$ cat config.mk
export PLATFORM = asap7
export DESIGN_NAME = fetch_ctrl
export DESIGN_NICKNAME = d
export VERILOG_FILES = /design/src/rtl/fetch_ctrl.sv
export SDC_FILE = /design/constraint.sdc
export NUM_CORES = 1
export LEC_CHECK = 0
export ABC_CLOCK_PERIOD_IN_PS = 230
export BUFFER_PORTS_ARGS = -buffer_cell BUFx2_ASAP7_75t_R
export CAP_MARGIN = 10
export CORE_MARGIN = 1
export CORE_UTILIZATION = 29
export CORNER = BC
export DETAILED_ROUTE_END_ITERATION = 6
export PLACE_DENSITY_LB_ADDON = 0.05
export SYNTH_ARGS = -nofsm -noshare
export SYNTH_HDL_FRONTEND = slang
export SYNTH_SLANG_ARGS = --single-unit
$ cat constraint.sdc
# times in ps, capacitances in fF
create_clock -name clk -period 230 [get_ports clk]
set_input_delay 34.5 -clock clk [delete_from_list [all_inputs] [get_ports clk]]
set_output_delay 34.5 -clock clk [all_outputs]
set_load 2 [all_outputs]
$ cat src/rtl/fetch_ctrl.sv
// Instruction-fetch sequencer: owns the PC, reads the combinational ROM and queues
// {pc, inst} pairs toward decode, with redirect, back-pressure, halt and range-fault handling.
module fetch_ctrl #(
    parameter logic [31:0] RESET_PC   = 32'h0,
    parameter int          QDEPTH     = 2,
    parameter int          IMEM_WORDS = 32
) (
    input  logic        clk,
    input  logic        rst,
    output logic [31:0] imem_pc,
    input  logic [31:0] imem_inst,
    input  logic        redirect_valid,
    input  logic [31:0] redirect_pc,
    output logic        dec_valid,
    output logic [31:0] dec_inst,
    output logic [31:0] dec_pc,
    input  logic        dec_ready,
    output logic        halted,
    output logic        fault
);
    localparam int              PW         = $clog2(QDEPTH);
    localparam int              CW         = PW + 1;
    localparam logic [31:0]     PC_LIMIT   = 32'(IMEM_WORDS * 4);
    localparam logic [CW-1:0]   FULL_COUNT = CW'(QDEPTH);

    typedef enum logic [1:0] {
        S_FETCH = 2'd0,
        S_STALL = 2'd1,
        S_HALT  = 2'd2
    } state_t;

    state_t        r_state;
    state_t        w_state_next;

    logic [31:0]   r_pc;
    logic [31:0]   r_q_inst [QDEPTH];
    logic [31:0]   r_q_pc   [QDEPTH];
    logic [PW-1:0] r_wptr;
    logic [PW-1:0] r_rptr;
    logic [CW-1:0] r_count;
    logic          r_fault;

    logic          w_head_valid;
    logic          w_deq;
    logic          w_can_enq;
    logic          w_out_of_range;
    logic          w_fetching;
    logic          w_fault_set;
    logic          w_enq;
    logic          w_halt_op;
    logic [QDEPTH-1:0] w_wr_sel;

    assign w_head_valid   = (r_count != '0);
    assign w_deq          = w_head_valid && dec_ready;
    assign w_can_enq      = (r_count < FULL_COUNT) || w_deq;
    assign w_out_of_range = (r_pc >= PC_LIMIT);
    // Redirect wins over everything, so no fetch decision is made in that cycle.
    assign w_fetching     = !redirect_valid && (r_state != S_HALT);
    assign w_fault_set    = w_fetching && w_out_of_range;
    assign w_enq          = w_fetching && !w_out_of_range && w_can_enq;
    assign w_halt_op      = (imem_inst[6:0] == 7'h7F);

    for (genvar gi = 0; gi < QDEPTH; gi++) begin : g_wr_sel
        assign w_wr_sel[gi] = w_enq && (r_wptr == PW'(gi));
    end

    always_ff @(posedge clk) begin
        if (rst) begin
            r_state <= S_FETCH;
        end else begin
            r_state <= w_state_next;
        end
    end

    always_comb begin
        w_state_next = r_state;
        if (redirect_valid) begin
            w_state_next = S_FETCH;
        end else if (r_state != S_HALT) begin
            if (w_out_of_range) begin
                w_state_next = S_HALT;
            end else if (w_enq) begin
                w_state_next = w_halt_op ? S_HALT : S_FETCH;
            end else begin
                w_state_next = S_STALL;
            end
        end
    end

    always_comb begin
        imem_pc   = r_pc;
        dec_valid = w_head_valid;
        dec_inst  = r_q_inst[r_rptr];
        dec_pc    = r_q_pc[r_rptr];
        halted    = (r_state == S_HALT);
        fault     = r_fault;
    end

    always_ff @(posedge clk) begin
        if (rst) begin
            r_pc    <= RESET_PC;
            r_wptr  <= '0;
            r_rptr  <= '0;
            r_count <= '0;
            r_fault <= 1'b0;
        end else if (redirect_valid) begin
            r_pc    <= redirect_pc & ~32'h3;
            r_wptr  <= '0;
            r_rptr  <= '0;
            r_count <= '0;
            r_fault <= 1'b0;
        end else begin
            if (w_enq) begin
                r_pc   <= r_pc + 32'd4;
                r_wptr <= r_wptr + PW'(1);
            end
            if (w_deq) begin
                r_rptr <= r_rptr + PW'(1);
            end
            if (w_enq && !w_deq) begin
                r_count <= r_count + CW'(1);
            end else if (!w_enq && w_deq) begin
                r_count <= r_count - CW'(1);
            end
            if (w_fault_set) begin
                r_fault <= 1'b1;
            end
        end
    end

    always_ff @(posedge clk) begin
        for (int i = 0; i < QDEPTH; i++) begin
            if (rst) begin
                r_q_inst[i] <= '0;
                r_q_pc[i]   <= '0;
            end else if (w_wr_sel[i]) begin
                r_q_inst[i] <= imem_inst;
                r_q_pc[i]   <= r_pc;
            end
        end
    end

endmodule

=== Yosys cells after proc, flatten, opt, wreduce, memory -nomap -nowiden ===
Memory sizes are Yosys's and may differ from the RTL's. A register that Yosys moved wholly into a read port is not among the register bits.
Index checks and enable logic that the tools add are counted.

* Bits in registers: 39
* Latch bits: 0
* RAM bits: 128
* ROM bits: 0
* Input bits: 68
* Output and inout port bits: 99
* Word-level logic and storage cells: 65
* Memories kept: 2

* Add/subtract/negate cells: 5
* Multipliers: 0
* Divide/modulo/power cells: 0
* Magnitude comparators: 2
* Eq/ne operators: 3
* Shift operators: 0
* Muxes and demuxes: 23
* Bitwise gates (word level): 5
* Reduce and logical (&&, ||, !) cells: 18

{| class="wikitable"
|+ Memories
! memory !! words !! width !! read ports !! clocked after memory_dff !! wr ports !! RTL line !! source
|-
| r_q_inst || 2 || 32 || 1 || 1 || 2 || 36 || <nowiki>logic [31:0] r_q_inst [QDEPTH];</nowiki>
|-
| r_q_pc || 2 || 32 || 1 || 1 || 2 || 37 || <nowiki>logic [31:0] r_q_pc [QDEPTH];</nowiki>
|}

{| class="wikitable"
|+ Operator list
! operator !! number
|-
| two-way mux 32 bit || 6
|-
| adder 32 x 3 -> 32 bit (second input constant) || 1
|-
| greater-or-equal comparator 32 x 8 -> 1 bit (second input constant) || 1
|-
| two-way mux 1 bit || 12
|-
| two-way mux 2 bit || 5
|-
| logical AND 1 bit || 9
|-
| == test 7 bit (second input constant) || 1
|-
| nonzero test 2 bit || 3
|-
| zero test 1 bit || 4
|-
| bitwise OR 1 bit || 4
|-
| adder 1 bit (second input constant) || 2
|-
| adder 2 x 1 -> 2 bit (second input constant) || 1
|-
| == test 2 bit (second input constant) || 1
|-
| < comparator 2 bit (second input constant) || 1
|-
| inequality test 2 bit (second input constant) || 1
|-
| OR reduction 2 bit || 1
|-
| subtractor 2 x 1 -> 2 bit (second input constant) || 1
|-
| logical OR 1 bit || 1
|-
| inverter 1 bit || 1
|}

=== Longest topological paths before layout ===
Gate-level depths: netlist (run 1).

* Depth after elaboration: 9
* Gate-level depth with buffers: 7
* Gate-level depth less buffers: 5

=== Worst setup path before layout (run 1) ===
OpenSTA, ideal clock, no wires.

* Path type: register to register
* From: register r_pc[7] (netlist: imem_pc[7])
* To: memory r_q_pc[0][2]
* Library setup time: 11.6 ps
* Arrival time: 194.7 ps
* Required time: 218.4 ps
* Setup slack: 23.7 ps
* Cell stages (with the launch flop): 8
* Path buffers: 2
* Period minus slack after synthesis: 206.3 ps
* Cell sequence: DFFHQNx1 AND4x1 AND4x1 AND3x2 BUFx6f AO21x2 BUFx12f OAI22x1

{| class="wikitable"
|+ RTL lines
! what !! RTL line !! source
|-
| start: declaration || 35 || <nowiki>logic [31:0] r_pc;</nowiki>
|-
| start signal: assignment || 107 || <nowiki>r_pc <= redirect_pc & ~32'h3;</nowiki>
|-
| start signal: assignment || 114 || <nowiki>r_pc <= r_pc + 32'd4;</nowiki>
|-
| end: declaration || 37 ||
|}

==> results of run 1 <==
layer usage:
metal / part of all wire (%) / GRT usage [%] / up-vias
M1: - / - / 2805
M2: 43 / 14.09 / 3554
M3: 44 / 11.72 / 290
M4: 7.6 / 2.707 / 105
M5: 4.7 / 2.251 / 0
M6: 0 / 0 / 0
M7: 0 / 0 / -
cells by family after synthesis:
kind of cell | after synthesis
xor gates and xnor gates | 5
DFF | 162
AOI/OAI and AO/OA | 180
other | 1
buffers and inverters | 180
and+or+nand+nor | 202
layout make-up:
| type | instances | area [µm²] | area share (%) |
|---|---|---|---|
| tie cells | 4 | 0.1750 | 0.1396 |
| clock inverters | 4 | 0.3208 | 0.2560 |
| flip-flops and latches | 162 | 47.27 | 37.72 |
| repair buffers | 265 | 21.07 | 16.81 |
| well taps | 134 | 3.907 | 3.118 |
| inverters | 132 | 5.774 | 4.607 |
| clock buffers | 28 | 5.584 | 4.456 |
| multi-input cells | 387 | 41.22 | 32.89 |
worst reg2reg max path, delay by kind of cell (launching register included):
family,cells,stage delay [ps]
buf+inv,1,19
simple gates,4,116
flops,1,40
compound gates,1,25
synth_stat cells:
| cell | count | area [µm²] |
|---|---|---|
| AO21x2 | 1 | 0.1021 |
| AO221x1 | 1 | 0.1458 |
| BUFx2 | 44 | 3.208 |
| AND5x2 | 1 | 0.2916 |
| AND3x1 | 3 | 0.2624 |
| OR3x1 | 5 | 0.4374 |
| AO32x1 | 3 | 0.3499 |
| OA211x2 | 8 | 0.9331 |
| AND4x1 | 9 | 0.9185 |
| OA21x2 | 70 | 7.144 |
| OR5x1 | 1 | 0.1166 |
| NOR2x2 | 25 | 3.645 |
| TIELOx1 | 1 | 0.04374 |
| AND2x2 | 75 | 6.561 |
| OAI22x1 | 5 | 0.7290 |
| OR4x1 | 1 | 0.1021 |
| INVx1 | 132 | 5.774 |
| DFFHQNx1 | 162 | 47.24 |
| BUFx12f | 3 | 0.7873 |
| OAI21x1 | 1 | 0.1166 |
| AO22x1 | 70 | 9.185 |
| AND3x2 | 2 | 0.2041 |
| NOR2x1 | 8 | 0.6998 |
| XNOR2x2 | 5 | 0.8019 |
| AO21x1 | 21 | 1.837 |
| NAND2x1 | 68 | 5.949 |
| AND5x1 | 1 | 0.1166 |
| OR2x2 | 2 | 0.1750 |
| NAND3x1 | 1 | 0.1604 |
| BUFx6f | 1 | 0.1458 |
worst max-delay path by stage:
stage / from / end / depth (start not counted)
floorplan: imem_pc[7] / r_q_pc[0][2] / 7
global placement: dec_ready / r_q_inst[1][24] / 7
detailed placement: dec_ready / r_q_inst[1][24] / 7
CTS: register / dec_inst[17] / 5
global route: register / dec_pc[20] / 4
finish: register / dec_pc[24] / 5
registers in the layout, summed over array words and instances (netlist names), named ones only:
signal and count:
r_q_pc 60, r_wptr 1, r_q_inst 64, r_count 2, r_state 2, r_rptr 1, fault 1, imem_pc 30
power breakdown:
part	total, mW	switching [mW]	internal, mW
Combinational	0.183	0.0844	0.0985
Sequential	1.09	0.0110	1.08
Clock	1.10	0.413	0.684
per-stage QoR:
stage / total power, mW / area (µm²) / utilization (%)
floorplan: 1.225 / 98.31 / -
global placement: 1.277 / 112.5 / 33.88
detailed placement: 1.278 / 112.5 / 33.88
CTS: 2.389 / 124.7 / 37.55
global route: 2.430 / 125.3 / 37.73
finish: 2.368 / 125.3 / 37.73
what timing repair did:
action,4_1_cts,5_1_grt
gates resized for setup,12,5
endpoints found under the setup margin,57,62
hold endpoints to repair,73,4
setup buffers,5,0
hold buffers,73,4
==> metrics.txt, run 1 <==
Syn Inst Count 730; CP Data Required Time 196 ps; Worst Setup Slack post-DPL 9.439 ps; fmax 4250 MHz; simple logic cell fraction of the synthesized area 20.00%; #FFs+latches synth 162; Final Worst Setup Slack -5.288 ps; Reg-to-Reg Start imem_pc[27]; Die X-Extent 20.40 µm; Root Buffer BUFx4; Placed Cells 1003; sequential area share after synthesis 48.11%; non-filler instance count after layout 1116; Final Hold Fails 0; layout cell share with drive strength beyond 1 50.00%; I/O pin count 167; clk buf depth 2; detailed-route via count 6754; XOR/XNOR Fraction of Synth Area 0.8168%; setup_tns -133.1 ps; Die H 20.40 µm; Clock Skews 4.952 ps; status finished with violations; Setup CP Type register to output pin; # DRC 0; DR WL M4 160 µm; DR vias/cell 6.052; slowest CP cell DFFHQNx3; crit path DAT 201 ps; most common cell after layout, fill and taps aside BUFx2; CTS sink cnt 162; r2r setup slk 19 ps; Skew-Pair Late Insertion Delay 64 ps; YS warnings 1; antenna diode count 0; Compound-Gate Fraction of Synth Area 20.92%; end of the worst register-to-register path r_q_inst[1][28]; Worst-Margin Slew 76.25 ps; Hold Path Stages 3; main combinational cell family by area after synthesis compound AO/OA/AOI/OAI gates; M3 wire length 933 µm; slew margin rel. 76.17%; Initial Utilization 29.56%; Final Max Tran Viols 0; CTS buffer count 17; reg2reg path depth 6; WL final 2097 µm; Routed WL per cell 1.879 µm; Core Box Area 332.1 µm²; gp weighted congestion 0.5261; failing checks setup timing; largest net degree at the start of global routing 39; Final min period 235.3 ps; CTS clock-pin slew for the worst setup and hold paths 12 ps; H-tree levels 4; Pre-Repair DR Iteration Count 3; WL M2 903 µm; # fillers 1638; most frequent cells in the layout BUFx2 (237), DFFHQNx1 (161), INVx1 (132); hold slack 4.276 ps; Tot GR Track Use 6.257%; Syn Area/Cell 0.1345 µm²; worst hold endpoint imem_pc[2]; Max-cap violations 0; largest fanout on the critical path 19; Leak Pwr 82.71 nW; CP cell instances BUFx6f, BUFx12f, NAND2x1, OA21x2, BUFx2; area added between synthesis and finish 27.64%; slowest cell delay on critical path 53 ps; Routed Antenna Nets 0; vias in the first global route 6679; first-pass GRT wire length 3278 µm; Final Cycle Share 102.3%; HPWL after DPL 1504 µm; adder-cell share of the synthesized area 0%; hold_sp redirect_pc[2]; VDD IR max 5949 µV; fin nets 1037; final setup fails 46; CP delay by family, top flip-flops; row count 67; Syn Std Cell Area 98.18 µm²; Pwr Density 18900 nW/µm²; total grt overflow 0; CP startpoint kind register; Unique masters post-synth 30; RSZ-0062 raised after global routing yes; crit path buf inv count 3; CP endpoint kind output pin; initial drt markers 75; CTS tree done; Hold WC Path Type input pin to register; Die ar. 416.1 µm²; Port Buffers 160
No activity file was read; power rests on OpenSTA's default activity.
==> run 2: changes to the inputs <==
Settings changed: ABC_CLOCK_PERIOD_IN_PS 230 to 200.
Clock period 230 ps to 200 ps, I/O delays scaled along.
==> metrics.txt, run 2 (same netlist as run 1, synthesis figures left out) <==
largest net degree at the start of global routing 33 (-15%); most frequent cells in the layout BUFx2 (246), DFFHQNx1 (161), INVx1 (132); Final Worst Setup Slack -42.18 ps (-36.89 ps); vias in the first global route 7167 (+7.3%); CP cell instances BUFx6f, BUFx6f, BUFx12f, NAND2x2, OA21x2, BUFx3; CP startpoint kind register; Final Max Tran Viols 0 (unchanged); WL final 2463 µm (+17%); Skew-Pair Late Insertion Delay 63 ps (about the same); Final Cycle Share 121.1%; crit path buf inv count 4 (+1); Die X-Extent 20.40 µm (unchanged); fmax 4129 MHz; fin nets 1138 (+9.7%); slew margin rel. 79.68% (+3.5 points); non-filler instance count after layout 1216 (+9.0%); Final min period 242.2 ps; Initial Utilization 29.56% (unchanged); most common cell after layout, fill and taps aside BUFx2; area added between synthesis and finish 43.30%; power consumption 2.739 mW (+16%); antenna diode count 0 (unchanged); DR vias/cell 6.104 (+0.85%); Biggest register r_q_inst; RSZ-0062 raised after global routing yes; gp weighted congestion 0.5422 (+3.1%); Pwr Density 19470 nW/µm² (+3.0%); HPWL after DPL 1521 µm (+1.1%); VDD IR max 7400 µV (+24%); crit path DAT 212 ps (+11 ps); Final Hold Fails 0 (unchanged); Tot GR Track Use 6.822% (+0.57 points); Clock Skews 3.573 ps (-1.379 ps); initial drt markers 72 (-4.0%); Routed WL per cell 2.025 µm (+7.8%); detailed-route via count 7422 (+9.9%); r2r setup slk -9 ps (-28 ps); slowest cell delay on critical path 55 ps (+2 ps); CTS sink cnt 162 (unchanged); status finished with violations; row count 67 (unchanged); clk buf depth 2 (unchanged); Setup CP Type register to output pin; setup_tns -2361 ps (-2228 ps); I/O pin count 167 (unchanged); max FFs per register 64 (unchanged); total grt overflow 0 (unchanged); fin util 42.36% (+4.6 points); CTS buffer count 17 (unchanged); Routed Antenna Nets 0 (unchanged); CP endpoint kind output pin; final setup fails 113 (+150%); CTS tree done; H-tree levels 4 (unchanged); Die H 20.40 µm (unchanged); slowest CP cell DFFHQNx3; critical path's most frequent cell BUFx6f; Pre-Repair DR Iteration Count 4 (+1); Cell Area, Placed 114.9 µm² (+2.1%); layout cell share with drive strength beyond 1 60.63% (+11 points); design area 140.7 µm² (+12%); Root Buffer BUFx4; largest fanout on the critical path 7 (-12); Port Buffers 160 (unchanged); Placed Cells 1023 (+2.0%); Hold WC Path Type input pin to register; CP Data Required Time 170 ps (-25 ps); Die ar. 416.1 µm² (unchanged); failing checks setup timing; CTS clock-pin slew for the worst setup and hold paths 14 ps (+2 ps); Leak Pwr 103.1 nW (+25%); Worst-Margin Slew 65.03 ps (-11.22 ps); first-pass GRT wire length 3549 µm (+8.3%); Core Box Area 332.1 µm² (unchanged); CP delay by family, top buffers and inverters; Max-cap violations 0 (unchanged); # DRC 0 (unchanged)
[run 2: worst register-to-register path: stages (launching register included)]
cell and delay, ps:
DFFHQNx1 40, AND4x1 27, AND5x2 34, BUFx6f 16, NAND3x2 10, OA21x2 27, BUFx3 18, BUFx6f 13
AO22x1 20
[run 2: timing repair]
item / CTS / global route
pin swaps: 2 / 7
hold buffers: 108 / 5
setup buffers: 6 / 18
resized for setup: 78 / 111
cloned: 9 / 18
endpoints found under the setup margin: 77 / 182
endpoints found under the hold margin: 96 / 6
[run 2: power by group]
| group | switching, mW | internal (mW) |
|---|---|---|
| logic | 0.119 | 0.161 |
| clock network | 0.475 | 0.734 |
| registers | 0.0110 | 1.24 |
| total | 0.605 | 2.13 |
[run 2: final timing paths]
| check | startpoint | end | depth (start not counted) |
|---|---|---|---|
| worst min-delay path | imem_inst[13] | r_q_inst[0][13] | 4 |
| worst max register to register | imem_pc[28] | r_q_inst[1][3] | 8 |
| worst min register to register | r_q_pc[0][6] | r_q_pc[0][6] | 1 |
| worst max-delay path | register | dec_inst[12] | 6 |
[run 2: through the flow]
stage	setup WS [ps]	hold WS (ps)
6_report	-42.18	2.620
5_1_grt	-49.09	0.07809
4_1_cts	-40.79	0.001235
3_5_place_dp	-3.968	36.97
3_3_place_gp	-3.506	36.73
2_1_floorplan	-3.543	32.60
[run 2: routing by layer]
metal,wire length [µm],up-vias,global-route usage [%]
M1,-,3007,-
M2,1103,4001,15.89
M5,97,0,2.390
M7,0,-,0
M6,0,0,0
M4,152,117,2.461
M3,1109,297,12.75
[run 2: layout make-up]
type	instances	area, µm²
fillers	1707	191.4
flip-flops and latches	162	47.27
multi-input cells	388	44.29
repair buffers	365	33.68
inverters	132	5.774
clock buffers	26	5.205
well taps	134	3.907
clock inverters	5	0.3937
tie cells	4	0.1750
==> run 3: changes to the inputs <==
Settings changed: CORE_UTILIZATION 29 to 40.
==> metrics.txt, run 3 (same netlist as run 1, synthesis figures left out) <==
Final Worst Setup Slack -32.46 ps (+9.719 ps); Routed Antenna Nets 0 (unchanged); HPWL after DPL 1395 µm (-8.3%); Pwr Density 20300 nW/µm² (+4.3%); status finished with violations; Core Box Area 240.2 µm² (-28%); Internal Pwr Total 2.091 mW (-2.0%); Comb pwr share 9.3% (-0.9 points); highest routed layer M5; Initial Utilization 40.88% (+11 points); Skew-Pair Late Insertion Delay 62 ps (about the same); RSZ-0062 raised after global routing yes; slew margin rel. 77.09% (-2.6 points); Hold WC Path Type input pin to register; failing checks setup timing; I/O pin count 167 (unchanged); Final min period 232.5 ps (-9.719 ps); fmax 4302 MHz (+4.2%); net switching power 0.6215 mW (+2.7%); layout cell share with drive strength beyond 1 54.55% (-6.1 points); non-filler instance count after layout 1148 (-5.6%); # DRC 0 (unchanged); gp weighted congestion 0.5410 (-0.22%); initial drt markers 135 (+88%); vias in the first global route 6846 (-4.5%); WL M2 941 µm (-15%); Clk network pwr share 44.7% (+0.5 points); Max-cap violations 0 (unchanged); Biggest register r_q_inst; part of the power in registers 46.0% (+0.4 points); max FFs per register 64 (unchanged); WL final 2226 µm (-9.6%); Pre-Repair DR Iteration Count 3 (-1); antenna diode count 0 (unchanged); most frequent cells in the layout BUFx2 (218), DFFHQNx1 (161), INVx1 (132); Root Buffer BUFx4; Die ar. 312.1 µm² (-25%); crit path buf inv count 3 (-1); Tot GR Track Use 8.185% (+1.4 points); CP startpoint kind register; final setup fails 125 (+11%); total grt overflow 0 (unchanged); row count 57 (-15%); CP endpoint kind output pin; VDD IR max 6514 µV (-12%); fin util 55.62% (+13 points); CP Data Required Time 170 ps (about the same); largest fanout on the critical path 7 (unchanged); Die X-Extent 17.67 µm (-13%); Placed Cells 992 (-3.0%); M3 wire length 999 µm (-9.9%); clk buf depth 2 (unchanged); crit path DAT 202 ps (-10 ps); DR WL M4 192 µm (+26%); most common cell after layout, fill and taps aside BUFx2; CP delay by family, top buffers and inverters; fin nets 1090 (-4.2%); detailed-route via count 7211 (-2.8%); CTS sink cnt 162 (unchanged); area added between synthesis and finish 36.06%; CP cell instances BUFx6f, BUFx16f, NAND2x1, OA21x2, BUFx2; H-tree levels 4 (unchanged); Clock Skews 3.980 ps (+0.4064 ps); Leak Pwr 93.66 nW (-9.2%); Routed WL per cell 1.939 µm (-4.3%); # fillers 1290 (-24%); first-pass GRT wire length 3264 µm (-8.0%); Final Cycle Share 116.2% (-4.9 points); Final Hold Fails 0 (unchanged); DR vias/cell 6.281 (+2.9%); Setup CP Type register to output pin; slowest cell delay on critical path 53 ps (-2 ps); slowest CP cell DFFHQNx3; Port Buffers 160 (unchanged); Die H 17.67 µm (-13%); Final Max Tran Viols 0 (unchanged); switching share of power 22.92% (+0.83 points); Worst Setup Slack post-DPL -2.874 ps (+1.094 ps); hold slack 3.130 ps (+0.5098 ps); largest net degree at the start of global routing 33 (unchanged); CTS tree done; CTS clock-pin slew for the worst setup and hold paths 13 ps (about the same); Worst-Margin Slew 73.32 ps (+8.283 ps); CTS buffer count 17 (unchanged)
[run 3: cell count changes in the layout (fill, tap and decap cells not counted), moves of 2 or more]
| cell | previous run | this run |
|---|---|---|
| INVx6 | 0 | 2 |
| BUFx3 | 69 | 60 |
| NAND2x2 | 30 | 21 |
| BUFx2 | 246 | 218 |
| AO22x2 | 35 | 1 |
| INVx5 | 1 | 3 |
| AND2x2 | 67 | 65 |
| BUFx6f | 31 | 23 |
| BUFx12f | 11 | 9 |
| BUFx16f | 4 | 1 |
| AO22x1 | 35 | 69 |
| AND2x4 | 8 | 10 |
| NAND2x1 | 38 | 47 |
[run 3: area by class of cell]
class	count	area, µm²	share of cell area, %
Tie cell	4	0.1750	0.1310
Clock buffer	23	4.855	3.635
Sequential cell	162	47.27	35.39
Timing Repair Buffer	317	28.05	21.00
Multi-Input combinational cell	388	43.38	32.47
Clock inverter	8	0.7582	0.5676
Inverter	132	5.774	4.322
Tap cell	114	3.324	2.489
[run 3: final timing paths]
| kind | slack, ps | from | cells past startpoint | endpoint |
|---|---|---|---|---|
| max reg2reg | -9 | imem_pc[25] | 7 | r_q_inst[1][4] |
| min reg2reg | 34 | imem_pc[6] | 1 | r_q_pc[0][6] |
| max | -32 | register | 5 | dec_inst[20] |
| min | 3 | redirect_pc[23] | 4 | imem_pc[23] |
[run 3: routing by layer]
| layer | track usage [%] | vias up |
|---|---|---|
| M7 | 0 | - |
| M6 | 0 | 0 |
| M5 | 2.859 | 0 |
| M4 | 2.840 | 97 |
| M3 | 15.19 | 394 |
| M2 | 19.42 | 3809 |
| M1 | - | 2911 |
[run 3: power by group through the flow]
| stage | clock, mW | sequential (mW) | combinational (mW) |
|---|---|---|---|
| floorplan | 0 | 1.29 | 0.123 |
| global route | 1.26 | 1.25 | 0.263 |
| CTS | 1.23 | 1.25 | 0.226 |
| global placement | 0 | 1.29 | 0.189 |
| finish | 1.21 | 1.25 | 0.252 |
| detailed placement | 0 | 1.29 | 0.190 |
[run 3: per-stage QoR]
step | area, µm² | TNS [ps] | total power [mW]
final | 133.6 | -1978 | 2.712
after global routing | 133.6 | -2906 | 2.776
after CTS | 128.5 | -1666 | 2.704
after detailed placement | 113.0 | -32.70 | 1.477
after global placement | 113.0 | -13.70 | 1.476
after floorplan | 98.60 | -97.36 | 1.410
[run 3: tightest hold or removal path, cell delays in order]
cell and delay [ps]:
BUFx2 10, AND2x2 12, AO21x1 11, AND2x2 13
[run 3: what timing repair did]
| item | in CTS | in global routing |
|---|---|---|
| gates cloned | 8 | 14 |
| resized for setup | 85 | 60 |
| setup buffers | 2 | 5 |
| setup endpoints to repair | 69 | 152 |
| hold buffers | 78 | 18 |
| pin swaps | 1 | 5 |
| hold endpoints to repair | 74 | 21 |
